The PDK used here is IHP SG13G2 with a modified .lib file: the timing, capacitance and power values were changed, while the .lef, .gds and wire RC files are unchanged. All results below are for the modified .lib, and differ from what the original PDK gives.

### src/rtl/led_pkg.sv
// Shared MODE encodings, brightness constant and PWM compare helper for the
// LED output path.
package led_pkg;

  typedef enum logic [1:0] {
    MODE_STATIC  = 2'b00,
    MODE_STRETCH = 2'b01,
    MODE_BLINK   = 2'b10,
    MODE_OFF     = 2'b11
  } mode_e;

  localparam logic [3:0] BRIGHT_FULL = 4'd15;

  // BRIGHT=15 must be solidly on; a plain compare would leave one dark slot.
  function automatic logic pwm_on_f(input logic [3:0] cnt, input logic [3:0] bright);
    return (bright == BRIGHT_FULL) || (cnt < bright);
  endfunction

endpackage

### src/rtl/led_channel.sv
// One LED channel: event hold counter, blink phase and the registered,
// polarity-corrected LED output.
module led_channel
  import led_pkg::*;
#(
  parameter int HOLD_TICKS = 8,
  parameter bit ACTIVE_LOW = 1'b1
) (
  input  logic       CLK,
  input  logic       RST_N,
  input  logic       TICK,
  input  logic       EVT,
  input  logic       VAL,
  input  logic [1:0] MODE,
  input  logic       pwm_on,
  output logic       LED
);

  localparam int HW = $clog2(HOLD_TICKS + 1);
  localparam logic [HW-1:0] HOLD_LOAD = HW'(HOLD_TICKS);

  logic [HW-1:0] hold_q, hold_d;
  logic          phase_q, phase_d;
  logic          led_q, led_d;
  logic          level;

  always_comb begin
    // NOTE: every always_comb output gets a default first, so no path can infer a latch.
    hold_d  = hold_q;
    phase_d = 1'b0;
    level   = 1'b0;
    led_d   = ACTIVE_LOW;

    if (EVT) begin
      hold_d = HOLD_LOAD;
    end else if (TICK && (hold_q != '0)) begin
      hold_d = hold_q - 1'b1;
    end

    // A dropped VAL parks the phase at 0 so the next blink starts dark.
    phase_d = VAL ? (phase_q ^ TICK) : 1'b0;

    unique case (mode_e'(MODE))
      MODE_STATIC:  level = VAL;
      MODE_STRETCH: level = (hold_q != '0);
      MODE_BLINK:   level = VAL & phase_q;
      MODE_OFF:     level = 1'b0;
    endcase

    led_d = (level & pwm_on) ^ ACTIVE_LOW;
  end

  always_ff @(posedge CLK or negedge RST_N) begin
    if (!RST_N) begin
      hold_q  <= '0;
      phase_q <= 1'b0;
      led_q   <= ACTIVE_LOW;
    end else begin
      // NOTE: state registers use non-blocking assignments so all flops update together.
      hold_q  <= hold_d;
      phase_q <= phase_d;
      led_q   <= led_d;
    end
  end

  assign LED = led_q;

endmodule

### src/rtl/led_driver.sv
// LED output path: shared tick prescaler and PWM counter feeding N
// hold/blink channels with registered, polarity-selectable drive.
module led_driver
  import led_pkg::*;
#(
  parameter int N          = 8,
  parameter int PRESCALE   = 1000000,
  parameter int HOLD_TICKS = 8,
  parameter bit ACTIVE_LOW = 1'b1
) (
  input  logic         CLK,
  input  logic         RST_N,
  input  logic [N-1:0] VAL,
  input  logic [N-1:0] EVT,
  input  logic [1:0]   MODE,
  input  logic [3:0]   BRIGHT,
  output logic [N-1:0] LEDS,
  output logic         TICK
);

  localparam int PW = $clog2(PRESCALE);
  localparam logic [PW-1:0] PS_LAST = PW'(PRESCALE - 1);

  logic [PW-1:0] presc_q, presc_d;
  logic          tick_q, tick_d;
  logic [3:0]    pwm_q, pwm_d;
  logic          pwm_on;

  always_comb begin
    presc_d = (presc_q == PS_LAST) ? '0 : presc_q + 1'b1;
    tick_d  = (presc_q == PS_LAST);
    pwm_d   = pwm_q + 1'b1;
  end

  always_ff @(posedge CLK or negedge RST_N) begin
    if (!RST_N) begin
      presc_q <= '0;
      tick_q  <= 1'b0;
      pwm_q   <= '0;
    end else begin
      presc_q <= presc_d;
      tick_q  <= tick_d;
      pwm_q   <= pwm_d;
    end
  end

  assign pwm_on = pwm_on_f(pwm_q, BRIGHT);
  assign TICK   = tick_q;

  for (genvar i = 0; i < N; i++) begin : g_ch
    led_channel #(
      .HOLD_TICKS (HOLD_TICKS),
      .ACTIVE_LOW (ACTIVE_LOW)
    ) u_ch (
      .CLK    (CLK),
      .RST_N  (RST_N),
      .TICK   (tick_q),
      .EVT    (EVT[i]),
      .VAL    (VAL[i]),
      .MODE   (MODE),
      .pwm_on (pwm_on),
      .LED    (LEDS[i])
    );
  end

endmodule

### config.mk
export PLATFORM = ihp-sg13g2
export DESIGN_NAME = led_driver
export DESIGN_NICKNAME = d
export VERILOG_FILES = /design/src/rtl/led_pkg.sv /design/src/rtl/led_channel.sv /design/src/rtl/led_driver.sv
export SDC_FILE = /design/constraint.sdc
export NUM_CORES = 1
export LEC_CHECK = 0
export ABC_AREA = 1
export BUFFER_PORTS_ARGS = -buffer_cell sg13g2_buf_4
export CAP_MARGIN = 20
export CORE_ASPECT_RATIO = 0.6
export CORE_MARGIN = 17
export CORE_UTILIZATION = 49
export CTS_BUF_LIST = sg13g2_buf_16
export DETAILED_ROUTE_END_ITERATION = 10
export LIB_FILES = /design/modified/sg13g2_stdcell_typ_1p20V_25C.lib
export PLACE_DENSITY_LB_ADDON = 0.12
export SLEW_MARGIN = 25
export SYNTH_ARGS = -nofsm -noshare
export SYNTH_HDL_FRONTEND = slang
export SYNTH_SLANG_ARGS = --single-unit
### constraint.sdc
create_clock -name CLK -period 1.7 [get_ports CLK]
set_clock_uncertainty 0.05 [all_clocks]
set_input_delay 0.34 -clock CLK [delete_from_list [all_inputs] [get_ports CLK]]
set_output_delay 0.34 -clock CLK [all_outputs]
set_load 0.05 [all_outputs]
### ihp-sg13g2_excerpts/config.mk
# Some lines of ihp-sg13g2/config.mk
# The design's config.mk overrides what is set with ?=.
export DONT_USE_CELLS += \
sg13g2_lgcp_1 \
sg13g2_sighold \
sg13g2_slgcp_1 \
sg13g2_dfrbp_2
export IO_PLACER_V ?= Metal2
export IO_PLACER_H ?= Metal3
export MIN_ROUTING_LAYER    ?= Metal2
export MAX_ROUTING_LAYER    ?= Metal5
### ihp-sg13g2_excerpts/tech.lef
# Some lines of ihp-sg13g2/lef/sg13g2_tech.lef
LAYER Metal2
  TYPE ROUTING ;
  DIRECTION VERTICAL ;
  PITCH 0.48 ;
  WIDTH 0.20 ;
END Metal2
LAYER Metal3
  TYPE ROUTING ;
  DIRECTION HORIZONTAL ;
  PITCH 0.42 ;
  WIDTH 0.20 ;
END Metal3
LAYER Metal4
  TYPE ROUTING ;
  DIRECTION VERTICAL ;
  PITCH 0.48 ;
  WIDTH 0.20 ;
END Metal4
LAYER Metal5
  TYPE ROUTING ;
  DIRECTION HORIZONTAL ;
  PITCH 0.42 ;
  WIDTH 0.20 ;
END Metal5
# Some lines of ihp-sg13g2/lef/sg13g2_stdcell.lef
SITE CoreSite
  CLASS CORE ;
  SIZE 0.48 BY 3.78 ;
END CoreSite
### ihp-sg13g2_excerpts/setRC.tcl
# Some lines of ihp-sg13g2/setRC.tcl
# Resistance in kohm and capacitance in pF, per um of wire. Final timing uses extracted values instead.
set_layer_rc -layer Metal2 -resistance 2.53519E-03 -capacitance 1.69121E-04
set_layer_rc -layer Metal3 -resistance 1.54329E-03 -capacitance 1.82832E-04
set_layer_rc -layer Metal4 -resistance 6.31424E-04 -capacitance 1.66454E-04
set_layer_rc -layer Metal5 -resistance 6.84051E-04 -capacitance 8.57431E-05
set_wire_rc -signal -resistance 2.07259E-03 -capacitance 1.73072E-04
set_wire_rc -clock -resistance 2.48603E-03 -capacitance 1.44812E-04
### ihp-sg13g2_excerpts/modified/cells.lib
/* Modified .lib (not the original IHP SG13G2 values) */
/* Excerpt of the modified library that the flow read. It holds, for a selection of cell families,
   the type with the most total area after synthesis of run 1. It also covers part of the worst
   setup path after synthesis of run 1. Some of that path's arcs have their delay table, with only
   the index points near the path's slews and loads. Further tables are examples, with their first
   few index points only. Other cells, attributes and tables are omitted. */
/* /design/modified/sg13g2_stdcell_typ_1p20V_25C.lib (modified) */
library (sg13g2_stdcell_typ_1p20V_25C) {
  delay_model : table_lookup;
  capacitive_load_unit (1,pf);
  leakage_power_unit : "1pW";
  time_unit : "1ns";
  voltage_unit : "1V";
  nom_voltage : 1.2;
  power_lut_template (POWER_7x7ds1) {
    variable_1 : input_transition_time;
    variable_2 : total_output_net_capacitance;
  }
  lu_table_template (TIMING_DELAY_7x7ds1) {
    variable_1 : input_net_transition;
    variable_2 : total_output_net_capacitance;
  }
  power_lut_template (passive_POWER_7x1ds1) {
    variable_1 : input_transition_time;
  }
  cell (sg13g2_a21oi_1) {
    area : 9.072;
    cell_leakage_power : 83.5682;
    pin (Y) {
      direction : "output";
      function : "!((A1*A2)+B1)";
      timing () {
        related_pin : "A1";
        timing_sense : negative_unate;
        timing_type : combinational;
        cell_rise (TIMING_DELAY_7x7ds1) {
          index_1 ("0.0186, 0.0966, 0.174");
          index_2 ("0.001, 0.0234, 0.039");
          values ( \
            "0.0262697, 0.100074, 0.150492", \
            "0.0406828, 0.118251, 0.168907", \
            "0.0485725, 0.133533, 0.184834" \
          );
        }
      }
      internal_power () {
        related_pin : "B1";
        rise_power (POWER_7x7ds1) {
          index_1 ("0.0186, 0.0966, 0.174");
          index_2 ("0.001, 0.0234, 0.039");
          values ( \
            "0.00167563, 0.00200996, 0.00197912", \
            "0.00163122, 0.00182401, 0.00185989", \
            "0.00174628, 0.00176681, 0.00181127" \
          );
        }
      }
    }
    pin (A1) {
      direction : "input";
      capacitance : 0.00229058;
      rise_capacitance : 0.0022693;
      fall_capacitance : 0.00231186;
    }
    pin (A2) {
      direction : "input";
      capacitance : 0.00231761;
      rise_capacitance : 0.00235282;
      fall_capacitance : 0.0022824;
    }
    pin (B1) {
      direction : "input";
      capacitance : 0.0021875;
      rise_capacitance : 0.00224109;
      fall_capacitance : 0.00213392;
    }
  }
  cell (sg13g2_and4_1) {
    area : 14.5152;
    cell_leakage_power : 202.039;
    pin (X) {
      direction : "output";
      function : "(A*B*C*D)";
      timing () {
        related_pin : "A";
        timing_sense : positive_unate;
        timing_type : combinational;
        cell_rise (TIMING_DELAY_7x7ds1) {
          index_1 ("0.0186, 0.0966, 0.174");
          index_2 ("0.001, 0.0234, 0.039");
          values ( \
            "0.0853373, 0.147487, 0.181663", \
            "0.107895, 0.17056, 0.204675", \
            "0.126319, 0.189671, 0.224014" \
          );
        }
      }
    }
    pin (A) {
      direction : "input";
      capacitance : 0.00194321;
      rise_capacitance : 0.00193225;
      fall_capacitance : 0.00195417;
    }
    pin (B) {
      direction : "input";
      capacitance : 0.00204655;
      rise_capacitance : 0.00207481;
      fall_capacitance : 0.00201827;
    }
    pin (C) {
      direction : "input";
      capacitance : 0.00204278;
      rise_capacitance : 0.00207868;
      fall_capacitance : 0.00200688;
    }
    pin (D) {
      direction : "input";
      capacitance : 0.0020493;
      rise_capacitance : 0.00209294;
      fall_capacitance : 0.00200565;
    }
  }
  cell (sg13g2_buf_1) {
    area : 7.2576;
    cell_leakage_power : 150.031;
    pin (X) {
      direction : "output";
      function : "A";
      timing () {
        related_pin : "A";
        timing_sense : positive_unate;
        timing_type : combinational;
        cell_rise (TIMING_DELAY_7x7ds1) {
          index_1 ("0.0186, 0.0966");
          index_2 ("0.001, 0.0234");
          values ( \
            "0.0352876, 0.0818736", \
            "0.0589118, 0.105952" \
          );
        }
      }
    }
    pin (A) {
      direction : "input";
      capacitance : 0.00233129;
      rise_capacitance : 0.00236151;
      fall_capacitance : 0.00230107;
    }
  }
  cell (sg13g2_dfrbpq_1) {
    area : 48.9888;
    cell_leakage_power : 551.357;
    pin (Q) {
      direction : "output";
      function : "IQ";
      timing () {
        related_pin : "CLK";
        timing_sense : non_unate;
        timing_type : rising_edge;
        cell_rise (TIMING_DELAY_7x7ds1) {
          index_1 ("0.0186, 0.0966, 0.174");
          index_2 ("0.001, 0.0234");
          values ( \
            "0.153186, 0.217125", \
            "0.190005, 0.254508", \
            "0.215161, 0.279545" \
          );
        }
      }
    }
    pin (CLK) {
      direction : "input";
      capacitance : 0.00274198;
      rise_capacitance : 0.00293966;
      fall_capacitance : 0.00251136;
      internal_power () {
        rise_power (passive_POWER_7x1ds1) {
          index_1 ("0.0186, 0.0966");
          values ( \
            "0.0124829, 0.0120464" \
          );
        }
      }
    }
    pin (D) {
      direction : "input";
      capacitance : 0.00140542;
      rise_capacitance : 0.00139543;
      fall_capacitance : 0.00141542;
    }
    pin (RESET_B) {
      direction : "input";
      capacitance : 0.00503579;
      rise_capacitance : 0.00504562;
      fall_capacitance : 0.0050276;
    }
    ff (IQ,IQN) {
      clear : "RESET_B'";
      clocked_on : "CLK";
      next_state : "D";
    }
  }
  cell (sg13g2_inv_1) {
    area : 5.4432;
    cell_leakage_power : 61.1131;
    pin (Y) {
      direction : "output";
      function : "!(A)";
      timing () {
        related_pin : "A";
        timing_sense : negative_unate;
        timing_type : combinational;
        cell_rise (TIMING_DELAY_7x7ds1) {
          index_1 ("0.0186, 0.0966, 0.174");
          index_2 ("0.001, 0.0234, 0.039");
          values ( \
            "0.0168631, 0.0696155, 0.105072", \
            "0.0326634, 0.104451, 0.14132", \
            "0.0405566, 0.132045, 0.173214" \
          );
        }
      }
      internal_power () {
        related_pin : "A";
        rise_power (POWER_7x7ds1) {
          index_1 ("0.0186, 0.0966, 0.174");
          index_2 ("0.001, 0.0234, 0.039");
          values ( \
            "0.00116914, 0.00150345, 0.00149885", \
            "0.0011688, 0.00131735, 0.00137638", \
            "0.00131008, 0.00127447, 0.00131012" \
          );
        }
      }
    }
    pin (A) {
      direction : "input";
      capacitance : 0.00217926;
      rise_capacitance : 0.00221859;
      fall_capacitance : 0.00213994;
    }
  }
  cell (sg13g2_nand2_1) {
    area : 7.2576;
    cell_leakage_power : 57.6844;
    pin (Y) {
      direction : "output";
      function : "!(A*B)";
    }
    pin (A) {
      direction : "input";
      capacitance : 0.00204901;
      rise_capacitance : 0.00207862;
      fall_capacitance : 0.0020194;
    }
    pin (B) {
      direction : "input";
      capacitance : 0.00211447;
      rise_capacitance : 0.00219818;
      fall_capacitance : 0.00203074;
    }
  }
  cell (sg13g2_nand2_2) {
    area : 10.8864;
    pin (Y) {
      direction : "output";
      function : "!(A*B)";
      timing () {
        related_pin : "A";
        timing_sense : negative_unate;
        timing_type : combinational;
        cell_fall (TIMING_DELAY_7x7ds1) {
          index_1 ("0.0186, 0.0966");
          index_2 ("0.001, 0.0468, 0.078");
          values ( \
            "0.0222072, 0.10279, 0.155988", \
            "0.0389314, 0.135908, 0.189753" \
          );
        }
      }
    }
    pin (A) {
      direction : "input";
      capacitance : 0.00397005;
      rise_capacitance : 0.0040358;
      fall_capacitance : 0.00390431;
    }
    pin (B) {
      direction : "input";
      capacitance : 0.00405632;
      rise_capacitance : 0.00422614;
      fall_capacitance : 0.0038865;
    }
  }
  cell (sg13g2_nand4_1) {
    area : 10.8864;
    pin (Y) {
      direction : "output";
      function : "!(A*B*C*D)";
      timing () {
        related_pin : "A";
        timing_sense : negative_unate;
        timing_type : combinational;
        cell_fall (TIMING_DELAY_7x7ds1) {
          index_1 ("0.0186, 0.0966, 0.174, 0.3294");
          index_2 ("0.001, 0.0234, 0.039");
          values ( \
            "0.0457138, 0.188968, 0.286972", \
            "0.066627, 0.215601, 0.313972", \
            "0.0813624, 0.242196, 0.341186", \
            "0.102452, 0.290259, 0.394174" \
          );
        }
      }
    }
    pin (A) {
      direction : "input";
      capacitance : 0.00203843;
      rise_capacitance : 0.00206075;
      fall_capacitance : 0.0020161;
    }
    pin (B) {
      direction : "input";
      capacitance : 0.00213734;
      rise_capacitance : 0.00220596;
      fall_capacitance : 0.00206872;
    }
    pin (C) {
      direction : "input";
      capacitance : 0.00215064;
      rise_capacitance : 0.00222828;
      fall_capacitance : 0.002073;
    }
    pin (D) {
      direction : "input";
      capacitance : 0.00212953;
      rise_capacitance : 0.0022161;
      fall_capacitance : 0.00204297;
    }
  }
  cell (sg13g2_nor2_1) {
    area : 7.2576;
    cell_leakage_power : 83.7527;
    pin (Y) {
      direction : "output";
      function : "!(A+B)";
    }
    pin (A) {
      direction : "input";
      capacitance : 0.00276702;
      rise_capacitance : 0.00274108;
      fall_capacitance : 0.00279295;
    }
    pin (B) {
      direction : "input";
      capacitance : 0.00265634;
      rise_capacitance : 0.00272342;
      fall_capacitance : 0.00258926;
    }
  }
  cell (sg13g2_nor2b_2) {
    area : 12.7008;
    pin (Y) {
      direction : "output";
      function : "!(A+!B_N)";
      timing () {
        related_pin : "A";
        timing_sense : negative_unate;
        timing_type : combinational;
        cell_rise (TIMING_DELAY_7x7ds1) {
          index_1 ("0.0186, 0.0966, 0.174, 0.3294");
          index_2 ("0.001, 0.0468");
          values ( \
            "0.0264208, 0.143549", \
            "0.0441226, 0.173929", \
            "0.0530648, 0.202807", \
            "0.0654902, 0.252551" \
          );
        }
      }
    }
    pin (A) {
      direction : "input";
      capacitance : 0.0051612;
      rise_capacitance : 0.00530346;
      fall_capacitance : 0.00501895;
    }
    pin (B_N) {
      direction : "input";
      capacitance : 0.00243923;
      rise_capacitance : 0.00247977;
      fall_capacitance : 0.00239869;
    }
  }
  cell (sg13g2_nor3_2) {
    area : 16.3296;
    pin (Y) {
      direction : "output";
      function : "!(A+B+C)";
      timing () {
        related_pin : "C";
        timing_sense : negative_unate;
        timing_type : combinational;
        cell_rise (TIMING_DELAY_7x7ds1) {
          index_1 ("0.0966, 0.174");
          index_2 ("0.001, 0.0468");
          values ( \
            "0.0597936, 0.243242", \
            "0.0720603, 0.269565" \
          );
        }
      }
    }
    pin (A) {
      direction : "input";
      capacitance : 0.00524132;
      rise_capacitance : 0.00518146;
      fall_capacitance : 0.00530118;
    }
    pin (B) {
      direction : "input";
      capacitance : 0.00523414;
      rise_capacitance : 0.00523264;
      fall_capacitance : 0.00523563;
    }
    pin (C) {
      direction : "input";
      capacitance : 0.00507038;
      rise_capacitance : 0.00522627;
      fall_capacitance : 0.00491449;
    }
  }
  cell (sg13g2_o21ai_1) {
    area : 9.072;
    cell_leakage_power : 98.7792;
    pin (Y) {
      direction : "output";
      function : "!((A1+A2)*B1)";
      timing () {
        related_pin : "A1";
        timing_sense : negative_unate;
        timing_type : combinational;
        cell_rise (TIMING_DELAY_7x7ds1) {
          index_1 ("0.0186, 0.0966, 0.174");
          index_2 ("0.001, 0.0234, 0.039");
          values ( \
            "0.043447, 0.145358, 0.21514", \
            "0.0619764, 0.166421, 0.236387", \
            "0.0740246, 0.184447, 0.254669" \
          );
        }
      }
    }
    pin (A1) {
      direction : "input";
      capacitance : 0.00333783;
      rise_capacitance : 0.00342954;
      fall_capacitance : 0.00324613;
    }
    pin (A2) {
      direction : "input";
      capacitance : 0.00330719;
      rise_capacitance : 0.00349226;
      fall_capacitance : 0.00312212;
    }
    pin (B1) {
      direction : "input";
      capacitance : 0.00317753;
      rise_capacitance : 0.00326662;
      fall_capacitance : 0.00308844;
    }
  }
  cell (sg13g2_xor2_1) {
    area : 14.5152;
    cell_leakage_power : 157.094;
    pin (X) {
      direction : "output";
      function : "(A^B)";
      timing () {
        related_pin : "A";
        timing_sense : non_unate;
        timing_type : combinational;
        cell_rise (TIMING_DELAY_7x7ds1) {
          index_1 ("0.0186, 0.0966");
          index_2 ("0.001, 0.0234");
          values ( \
            "0.0340612, 0.110587", \
            "0.050657, 0.129785" \
          );
        }
      }
    }
    pin (A) {
      direction : "input";
      capacitance : 0.00563036;
      rise_capacitance : 0.00569738;
      fall_capacitance : 0.00556334;
    }
    pin (B) {
      direction : "input";
      capacitance : 0.0050329;
      rise_capacitance : 0.00511243;
      fall_capacitance : 0.00495336;
    }
  }
}
Results with the modified .lib:
# --- Use of the excerpt's cells after synthesis of run 1 ---
synth_cells_by_type:
  columns: ["cell", "n", "area_um2"]
  rows:
  - ["dfrbpq_1", 73, 3576.2]
  - ["inv_1", 80, 435.5]
  - ["a21oi_1", 46, 417.3]
  - ["nand2_1", 46, 333.8]
  - ["nor2_1", 39, 283.0]
  - ["xor2_1", 13, 188.7]
  - ["buf_1", 11, 79.8]
  - ["nand4_1", 7, 76.2]
  - ["nor2b_2", 3, 38.1]
  - ["nor3_2", 1, 16.3]
  - ["and4_1", 1, 14.5]
  - ["nand2_2", 1, 10.9]
  - ["o21ai_1", 1, 9.1]
  - ["types not in the excerpt (11)", 72, 734.5]
  - ["all cells", 394, 6213.9]

# --- Worst setup path after synthesis of run 1, arc by arc ---
# OpenSTA, ideal clock, no wires.
synth_path_start:
  path_kind: "register to register"
  launch_clk_at_ns: 0.0000
synth_arcs:
  columns: ["cell", "pins", "edge_in_out", "input_slew_ns", "output_load_pF", "cell_delay_ns", "out_arrival_ns"]
  rows:
  - ["dfrbpq_1", "CLK -> Q", "rise -> rise", 0.0000, 0.0120, 0.1756, 0.1756]
  - ["nand2_2", "A -> Y", "rise -> fall", 0.0580, 0.0100, 0.0481, 0.2237]
  - ["nor2b_2", "A -> Y", "fall -> rise", 0.0388, 0.0094, 0.0530, 0.2767]
  - ["nand4_1", "A -> Y", "rise -> fall", 0.0513, 0.0100, 0.1127, 0.3894]
  - ["nor2b_2", "A -> Y", "fall -> rise", 0.1176, 0.0121, 0.0793, 0.4688]
  - ["nand4_1", "A -> Y", "rise -> fall", 0.0712, 0.0145, 0.1487, 0.6175]
  - ["nor3_2", "C -> Y", "fall -> rise", 0.1560, 0.0094, 0.1050, 0.7225]
  - ["nand4_1", "A -> Y", "rise -> fall", 0.0980, 0.0120, 0.1402, 0.8627]
  - ["nor2b_2", "A -> Y", "fall -> rise", 0.1375, 0.0122, 0.0831, 0.9457]
  - ["nand4_1", "A -> Y", "rise -> fall", 0.0739, 0.0023, 0.0692, 1.0149]
  - ["a21oi_1", "A1 -> Y", "fall -> rise", 0.0580, 0.0014, 0.0349, 1.0498]
synth_path_end:
  t_arrival_ns: 1.0498
  required_time_ns: 1.5360
  setup_slack_ns: 0.4862

Results with the modified .lib:
==> run summary, run 1 <==
Syn_nets: 418
#FFs+latches synth: 73
Final WL: 9.65 mm
Violated checks: max-fanout violations
CTS Sinks: 73
Cell taking the most area after synthesis: dfrbpq_1
Synth unique cells: 24
DRT antenna net count: 0
Clk root buf: buf_16
Area Growth Syn to Fin: 21.2%
Filler cells: 613
Most numerous cell in the Yosys netlist: inv_1
Post-synthesis sequential area ratio: 57.6%
Ys Warns: 1
GPL Wtd Cong: 0.476
Cell area after synthesis: 0.00621 mm^2
Pleak: 383 nW
Crit Path Class: register to register
Final Hold Viols: 0
CTS tree: done
Share of cells above drive strength 1: 11.8%
Die X: 179 um
Critical path required time: 1680 ps
Antenna Cells: 0
Pins over their fanout limit: 1
Max VDD drop: 5.06 mV
MaxCap Viol Count: 0
Slew @ Worst Pin: 354 ps
Post-CTS Resized: 0
Gr usage total: 6.56%
Vias: 2,569
Worst hold path class: register to register
Main synth FF type: dfrbpq_1
TAP cells: 0
Minimum clock period: 1470 ps
Worst R2R Setup Slack: 230 ps
Clock slew seen by the registers of the worst setup and hold paths: 20 ps
First-pass GRT wire length: 16.0 mm
Initial DRT Pass Iterations: 4
Slew Limit Fails: 0
PD cells: 563 mW/mm^2
Final Cell Area: 0.00753 mm^2
Worst EP arrival: 1450 ps
DP Wirelength: 7.19 mm
Metal2 WL: 4.87 mm
Setup crit start kind: register
Initial antenna violation count: 0
Synthesized area per cell: 15.8 um^2
DIE AREA: 0.0217 mm^2
Run status: finished, violations left
Dpl cell area: 0.00672 mm^2
Worst skew pair latency: 150 ps
Core area: 0.0121 mm^2
Routed wl Metal4: 105 um
Initial Utilization: 51.6%
Rows: 22
CP Capture Type: register
Post-CTS Hold Buffers: 0
RSZ-0062 raised after global routing: false
Wire length per cell: 21.2 um
Fin crit share: 86.6%
Initial detailed-routing violation count: 123
Vias in the first global route: 2,781
Port-buffer cells: 32
Final setup violation count: 0
Metal3 WL: 4.68 mm
Top post-synthesis cells by area: dfrbpq_1 58%, inv_1 7.0%, a21oi_1 6.7%
Largest net degree at the start of global routing: 17
Max Used Layer: Metal4
CTS max path bufs: 2
Max-slew headroom: 85.9%
Die Ht: 121 um
F_max: 0.679 GHz
Post-synth top cells: 80 x inv_1, 73 x dfrbpq_1, 46 x a21oi_1, 46 x nand2_1, 39 x nor2_1
CTS Buf Count: 17
Max FO, Critical Path: 5
Nets: 475
Top-area cell type share of the netlist area: 57.6%
Top Ports: 33
GR Overflow Total: 0
H-tree levels: 4
Post-CTS setup buffers: 0
DR vias/cell: 5.63
Cell count after synthesis: 394
# DRC: 0
Setup_tns: 0 ps
-- path summary, 6_finish.rpt --
check,endpoint,cells after the start,start
setup reg to reg,presc_q[19],10,presc_q[0]
hold reg to reg,pwm_q[0],1,pwm_q[0]
setup / recovery,presc_q[19],10,presc_q[0]
hold / removal,pwm_q[0],1,pwm_q[0]
max in group asynchronous,g_ch[4].u_ch.LED,3,RST_N
min in group asynchronous,g_ch[7].u_ch.hold_q[1],1,RST_N
-- per-layer routing --
| layer | track usage (%) | up-vias |
|---|---|---|
| Metal5 | 0 | - |
| Metal4 | 0 | 0 |
| Metal3 | 11.6 | 26 |
| Metal2 | 15.1 | 1131 |
| Metal1 | - | 1412 |
-- layout by cell type (no fill, tap or decap), types with 2 or more instances in the layout --
master / netlist / final
xnor2_1: 4 / 4
nand3_1: 2 / 2
buf_4: 0 / 32
nor3_1: 9 / 9
nand4_1: 7 / 7
nor2_1: 39 / 39
dfrbpq_1: 73 / 73
inv_1: 80 / 87
a221oi_1: 2 / 2
buf_1: 11 / 17
nand2_1: 46 / 46
xor2_1: 13 / 13
buf_16: 0 / 17
nor4_1: 3 / 3
nand3b_1: 6 / 6
nand2b_1: 26 / 26
a22oi_1: 10 / 10
nor2b_1: 8 / 8
nor2b_2: 3 / 3
a21oi_1: 46 / 46
-- report_power, final --
part	internal [mW]	total (mW)	switching, mW
combinational	0.0406	0.121	0.0806
sequential	2.61	2.61	0.00173
clock	0.934	1.51	0.574
-- logic make-up (layout without fill, tap and decap cells) --
kind of cell / Yosys count / in the layout / synth area share (%)
compound gates: 60 / 60 / 9.28
xor+xnor: 17 / 17 / 3.97
simple gates: 153 / 153 / 20.9
buf+inv: 91 / 153 / 8.29
flops: 73 / 73 / 57.6
-- critical path: stages (launching register included) --
cell      delay, ps
dfrbpq_1        190
nand2_2          50
nor2b_2          60
nand4_1         150
nor2b_2         100
nand4_1         200
nor3_2          130
nand4_1         180
nor2b_2         110
nand4_1          90
a21oi_1          40
-- state kept, by name, summed over array words and instances (netlist names) --
register,flops
g_ch.u_ch.hold_q,32
presc_q,20
g_ch.u_ch.LED,8
g_ch.u_ch.phase_q,8
pwm_q,4
TICK,1
-- metrics by stage --
step                std cells  util, %  worst slack, ps  hold WS, ps  total power, mW
floorplan                 394        -              486          169             2.68
global placement          432     55.8              342          182             2.75
detailed placement        432     55.8              246          185             2.75
CTS                       456     62.5              237          190             4.27
global route              456     62.5             57.1          194             4.35
finish                    456     62.5              228          185             4.24
-- layout make-up --
cell class | instances | area [um^2] | share of cell area [%]
sequential | 73 | 3580 | 47.5
multi-input combinational | 230 | 2120 | 28.2
clock buffer | 17 | 771 | 10.2
timing repair buffer | 49 | 588 | 7.81
inverter | 80 | 435 | 5.78
clock inverter | 7 | 38.1 | 0.506
(Power assumes the default switching activity.)
==> run 2, diff against run 1 <==
--- a/config.mk
+++ b/config.mk
@@ -10,7 +10,7 @@
 export CAP_MARGIN = 20
 export CORE_ASPECT_RATIO = 0.6
 export CORE_MARGIN = 17
-export CORE_UTILIZATION = 49
+export CORE_UTILIZATION = 55
 export CTS_BUF_LIST = sg13g2_buf_16
 export DETAILED_ROUTE_END_ITERATION = 10
 export LIB_FILES = /design/modified/sg13g2_stdcell_typ_1p20V_25C.lib
Results with the modified .lib:
==> run summary, run 2 (synthesis results as in run 1) <==
H-tree levels: 4 (unchanged)
Largest regs: g_ch.u_ch.hold_q (32), presc_q (20) (unchanged)
Slowest cell on the critical path: dfrbpq_1 (was nand4_1)
Pins over their fanout limit: 1 (unchanged)
Buf+Inv Stages, Crit Path: 0 (unchanged)
DP Wirelength: 7.11 mm (was 7.19 mm)
PD cells: 562 mW/mm^2 (was 563 mW/mm^2)
First-pass GRT wire length: 16.2 mm (was 16.0 mm)
DR vias/cell: 5.65 (was 5.63)
# DRC: 0 (unchanged)
Area Growth Syn to Fin: 21.3% (was 21.2%)
Top Ports: 33 (unchanged)
Pleak: 302 nW (was 383 nW)
Slew @ Worst Pin: 299 ps (was 354 ps)
Initial DRT Pass Iterations: 4 (unchanged)
GR Overflow Total: 0 (unchanged)
Metal3 WL: 4.59 mm (was 4.68 mm)
Max VDD drop: 9.66 mV (was 5.06 mV)
Violated checks: max-fanout violations (unchanged)
CP Cell Sequence: nand2_2 > nor2b_2 > nand4_1 > nor2b_2 > nand4_1 > nor3_2 > nand4_1 > nor2b_2 > nand4_1 > a21oi_1 (unchanged)
Nets: 475 (unchanged)
Port-buffer cells: 32 (unchanged)
CTS Buf Count: 17 (unchanged)
Share of cells above drive strength 1: 12.3% (was 11.8%)
Initial antenna violation count: 0 (unchanged)
Minimum clock period: 1490 ps (was 1470 ps)
Final Hold Viols: 0 (unchanged)
Antenna Cells: 0 (unchanged)
Most frequent CP cell: nand4_1 (unchanged)
Hold_ws: 190 ps (was 185 ps)
Worst EP arrival: 1470 ps (was 1450 ps)
Crit path max-delay family: simple AND/OR/NAND/NOR gates (unchanged)
GPL Wtd Cong: 0.466 (was 0.476)
CTS max path bufs: 2 (unchanged)
DIE AREA: 0.0199 mm^2 (was 0.0217 mm^2)
RSZ-0062 raised after global routing: false (unchanged)
Post-CTS Hold Buffers: 0 (unchanged)
MaxCap Viol Count: 0 (unchanged)
Largest net degree at the start of global routing: 17 (unchanged)
Critical path required time: 1680 ps (about the same)
Gr usage total: 7.05% (was 6.56%)
Post-CTS Resized: 0 (unchanged)
Metal2 WL: 4.85 mm (was 4.87 mm)
Largest register FFs: 32 (unchanged)
Slew Limit Fails: 0 (unchanged)
Routed wl Metal4: 79 um (was 105 um)
Wire length per cell: 20.9 um (was 21.2 um)
Vias in the first global route: 2,761 (was 2,781)
CTS tree: done (unchanged)
Die Ht: 116 um (was 121 um)
Fin crit share: 87.8% (was 86.6%)
Run status: finished, violations left (unchanged)
F_max: 0.670 GHz (was 0.679 GHz)
Vias: 2,577 (was 2,569)
Most common cell after layout, fill and taps aside: inv_1 (unchanged)
Slowest stage delay, CP: 190 ps (was 200 ps)
Setup crit start kind: register (unchanged)
Largest reg by FF count: g_ch.u_ch.hold_q (unchanged)
Die X: 171 um (was 179 um)
Initial detailed-routing violation count: 127 (was 123)
CP Capture Type: register (unchanged)
Worst hold path class: register to register (unchanged)
Crit Path Class: register to register (unchanged)
Core area: 0.0109 mm^2 (was 0.0121 mm^2)
DRT antenna net count: 0 (unchanged)
Max-slew headroom: 88.1% (was 85.9%)
CTS Sinks: 73 (unchanged)
Rows: 21 (was 22)
Max FO, Critical Path: 5 (unchanged)
Final WL: 9.55 mm (was 9.65 mm)
Setup_tns: 0 ps (unchanged)
TAP cells: 0 (unchanged)
Post-CTS setup buffers: 0 (unchanged)
Clk root buf: buf_16 (unchanged)
Worst skew pair latency: 150 ps (about the same)
Clock slew seen by the registers of the worst setup and hold paths: 20 ps (about the same)
Max Used Layer: Metal5 (was Metal4)
Initial Utilization: 57.2% (was 51.6%)
Most frequent cells in the layout: 87 x inv_1, 73 x dfrbpq_1, 46 x nand2_1, 46 x a21oi_1, 39 x nor2_1 (unchanged)
Final setup violation count: 0 (unchanged)
[run 2: power by group]
| part | internal (mW) | switching, mW | total, mW |
|---|---|---|---|
| clock | 0.934 | 0.567 | 1.50 |
| combinational | 0.0407 | 0.0796 | 0.120 |
| sequential | 2.61 | 0.00140 | 2.61 |
[run 2: area by class of cell]
cell class                      instances  area, um^2
Clock buffer                           17         771
Fill cell                             482        3320
Timing Repair Buffer                   49         591
Inverter                               80         435
Sequential cell                        73        3580
Clock inverter                          7        38.1
Multi-Input combinational cell        230        2120
[run 2: per-layer routing]
layer / vias to the layer above / global-route usage, %
Metal5: - / 0
Metal4: 2 / 0.0224
Metal3: 26 / 12.5
Metal2: 1143 / 16.0
Metal1: 1406 / -
[run 2: metrics by stage]
step           instances  cell area (um^2)  utilization, %  power, mW  worst slack (ps)
2_1_floorplan        394              6210               -       2.68               486
6_report             456              7540            69.4       4.23               207
5_1_grt              456              7540            69.4       4.33              99.4
4_1_cts              456              7540            69.4       4.25               220
3_5_place_dp         432              6730            61.9       2.74               268
3_3_place_gp         432              6730            61.9       2.74               349
[run 2: worst paths after layout]
check                      startpoint                      to  slack [ps]  cells past startpoint
max                        presc_q[0]             presc_q[19]         210                     10
min                          pwm_q[0]                pwm_q[0]         190                      1
max reg2reg                presc_q[0]             presc_q[19]         210                     10
min reg2reg                  pwm_q[0]                pwm_q[0]         190                      1
max in group asynchronous       RST_N  g_ch[1].u_ch.hold_q[3]         910                      4
min in group asynchronous       RST_N              presc_q[9]         320                      1
==> run 3, diff against run 2 <==
--- a/config.mk
+++ b/config.mk
@@ -10,7 +10,7 @@
 export CAP_MARGIN = 20
 export CORE_ASPECT_RATIO = 0.6
 export CORE_MARGIN = 17
-export CORE_UTILIZATION = 55
+export CORE_UTILIZATION = 53
 export CTS_BUF_LIST = sg13g2_buf_16
 export DETAILED_ROUTE_END_ITERATION = 10
 export LIB_FILES = /design/modified/sg13g2_stdcell_typ_1p20V_25C.lib
==> constraint.sdc (replaced) <==
create_clock -name CLK -period 1.3 [get_ports CLK]
set_clock_uncertainty 0.05 [all_clocks]
set_input_delay 0.26 -clock CLK [delete_from_list [all_inputs] [get_ports CLK]]
set_output_delay 0.26 -clock CLK [all_outputs]
set_load 0.05 [all_outputs]
Results with the modified .lib:
==> run summary, run 3 (synthesis results as in run 1) <==
Core area: 0.0110 mm^2 (was 0.0109 mm^2)
Violated checks: max-fanout violations (unchanged)
Clk root buf: buf_16 (unchanged)
Minimum clock period: 1200 ps (was 1490 ps)
Final Cell Area: 0.00768 mm^2 (was 0.00754 mm^2)
TAP cells: 0 (unchanged)
Filler cells: 504 (was 482)
DRT antenna net count: 0 (unchanged)
Vias in the first global route: 2,852 (was 2,761)
Critical path required time: 1280 ps (was 1680 ps)
Area Growth Syn to Fin: 23.6% (was 21.3%)
Max-slew headroom: 88.0% (was 88.1%)
CTS Buf Count: 17 (unchanged)
Largest register FFs: 32 (unchanged)
Largest net degree at the start of global routing: 17 (unchanged)
DR vias/cell: 5.62 (was 5.65)
Worst EP arrival: 1180 ps (was 1470 ps)
GPL Wtd Cong: 0.466 (about the same)
Port-buffer cells: 32 (unchanged)
Largest regs: g_ch.u_ch.hold_q (32), presc_q (20) (unchanged)
Die X: 174 um (was 171 um)
Fin crit share: 92.5% (was 87.8%)
Final setup violation count: 0 (unchanged)
Antenna Cells: 0 (unchanged)
Vias: 2,669 (was 2,577)
Top Ports: 33 (unchanged)
Die Ht: 118 um (was 116 um)
Run status: finished, violations left (unchanged)
# DRC: 0 (unchanged)
MaxCap Viol Count: 0 (unchanged)
Worst skew pair latency: 140 ps (was 150 ps)
Metal4 usage in global routing: 0% (was 0.0224%)
RSZ-0062 raised after global routing: true (was false)
CTS max path bufs: 2 (unchanged)
Final Hold Viols: 0 (unchanged)
Initial antenna violation count: 0 (unchanged)
Worst hold path class: primary input to register (was register to register)
Total power: 5.55 mW (was 4.23 mW)
Max VDD drop: 13.0 mV (was 9.66 mV)
F_max: 0.831 GHz (was 0.670 GHz)
First-pass GRT wire length: 16.7 mm (was 16.2 mm)
DIE AREA: 0.0205 mm^2 (was 0.0199 mm^2)
Nets: 494 (was 475)
Gr usage total: 7.07% (was 7.05%)
Hold_ws: 166 ps (was 190 ps)
Non-filler instance count after layout: 475 (was 456)
Metal2 global-route usage: 17.3% (was 16.0%)
Final WL: 9.99 mm (was 9.55 mm)
CTS tree: done (unchanged)
Initial detailed-routing violation count: 107 (was 127)
Wire length per cell: 21.0 um (was 20.9 um)
Initial DRT Pass Iterations: 4 (unchanged)
Final worst slack: 97.2 ps (was 207 ps)
PD cells: 722 mW/mm^2 (was 562 mW/mm^2)
Rows: 21 (unchanged)
Clock slew seen by the registers of the worst setup and hold paths: 20 ps (about the same)
Gr busiest metal: Metal2 (unchanged)
GR Overflow Total: 0 (unchanged)
Slew @ Worst Pin: 300 ps (was 299 ps)
Metal3 usage: 11.7% (was 12.5%)
Pins over their fanout limit: 1 (unchanged)
Largest reg by FF count: g_ch.u_ch.hold_q (unchanged)
Pleak: 304 nW (was 302 nW)
Post-layout util: 69.5% (was 69.4%)
Initial Utilization: 56.2% (was 57.2%)
Dpl cell area: 0.00679 mm^2 (was 0.00673 mm^2)
CP Capture Type: register (unchanged)
Max FO, Critical Path: 5 (unchanged)
Most common cell after layout, fill and taps aside: inv_1 (unchanged)
DP Wirelength: 7.38 mm (was 7.11 mm)
Crit Path Class: register to register (unchanged)
Setup_tns: 0 ps (unchanged)
Share of cells above drive strength 1: 12.4% (was 12.3%)
DP Worst Slack: 4.50 ps (was 268 ps)
Placed Cells incl. Taps: 441 (was 432)
Setup crit start kind: register (unchanged)
Most frequent cells in the layout: 87 x inv_1, 70 x dfrbpq_1, 46 x nand2_1, 46 x a21oi_1, 39 x nor2_1 (was 87 x inv_1, 73 x dfrbpq_1, 46 x nand2_1, 46 x a21oi_1, 39 x nor2_1)
CTS Sinks: 73 (unchanged)
H-tree levels: 4 (unchanged)
Slew Limit Fails: 0 (unchanged)
[run 3: path summary, 6_finish.rpt]
| kind | to | depth (start not counted) | from | slack [ps] |
|---|---|---|---|---|
| setup / recovery | presc_q[17] | 12 | presc_q[1] | 100 |
| hold / removal | g_ch[1].u_ch.hold_q[1] | 2 | EVT[1] | 170 |
| setup reg to reg | presc_q[17] | 12 | presc_q[1] | 100 |
| hold reg to reg | presc_q[1] | 1 | presc_q[1] | 190 |
| max in group asynchronous | presc_q[13] | 3 | RST_N | 620 |
| min in group asynchronous | g_ch[6].u_ch.hold_q[0] | 1 | RST_N | 240 |
[run 3: worst max-delay path: stages (launching register included)]
cell and delay [ps]:
dfrbpq_2 180, nand2_2 50, nor2b_2 40, nand4_1 70, buf_2 70, nor2b_2 50
nand4_1 140, nor3_2 120, nand4_1 120, nor2b_2 100, nand2_1 60, nand2_1 30
nor2_1 30
[run 3: area by class of cell]
cell class	instances	area (um^2)	area share (%)
Sequential cell	73	3580	46.6
Inverter	80	435	5.67
Clock inverter	7	38.1	0.496
Multi-Input combinational cell	230	2120	27.6
Timing Repair Buffer	68	729	9.50
Clock buffer	17	771	10.0
[run 3: repair_timing]
action                     CTS  global route
hold buffers                 0             0
setup endpoints to repair    1             4
pin swaps                    0             1
gates resized for setup      0             3
setup buffers                2             8
[run 3: power by group]
group / switching, mW / internal (mW) / total, mW
clock network: 0.751 / 1.22 / 1.97
registers: 0.00198 / 3.41 / 3.42
logic: 0.105 / 0.0536 / 0.159
[run 3: metal layers]
layer   up-vias  wire length, um
Metal1     1449                -
Metal5        -                0
Metal2     1161             5080
Metal4        0              321
Metal3       59             4590
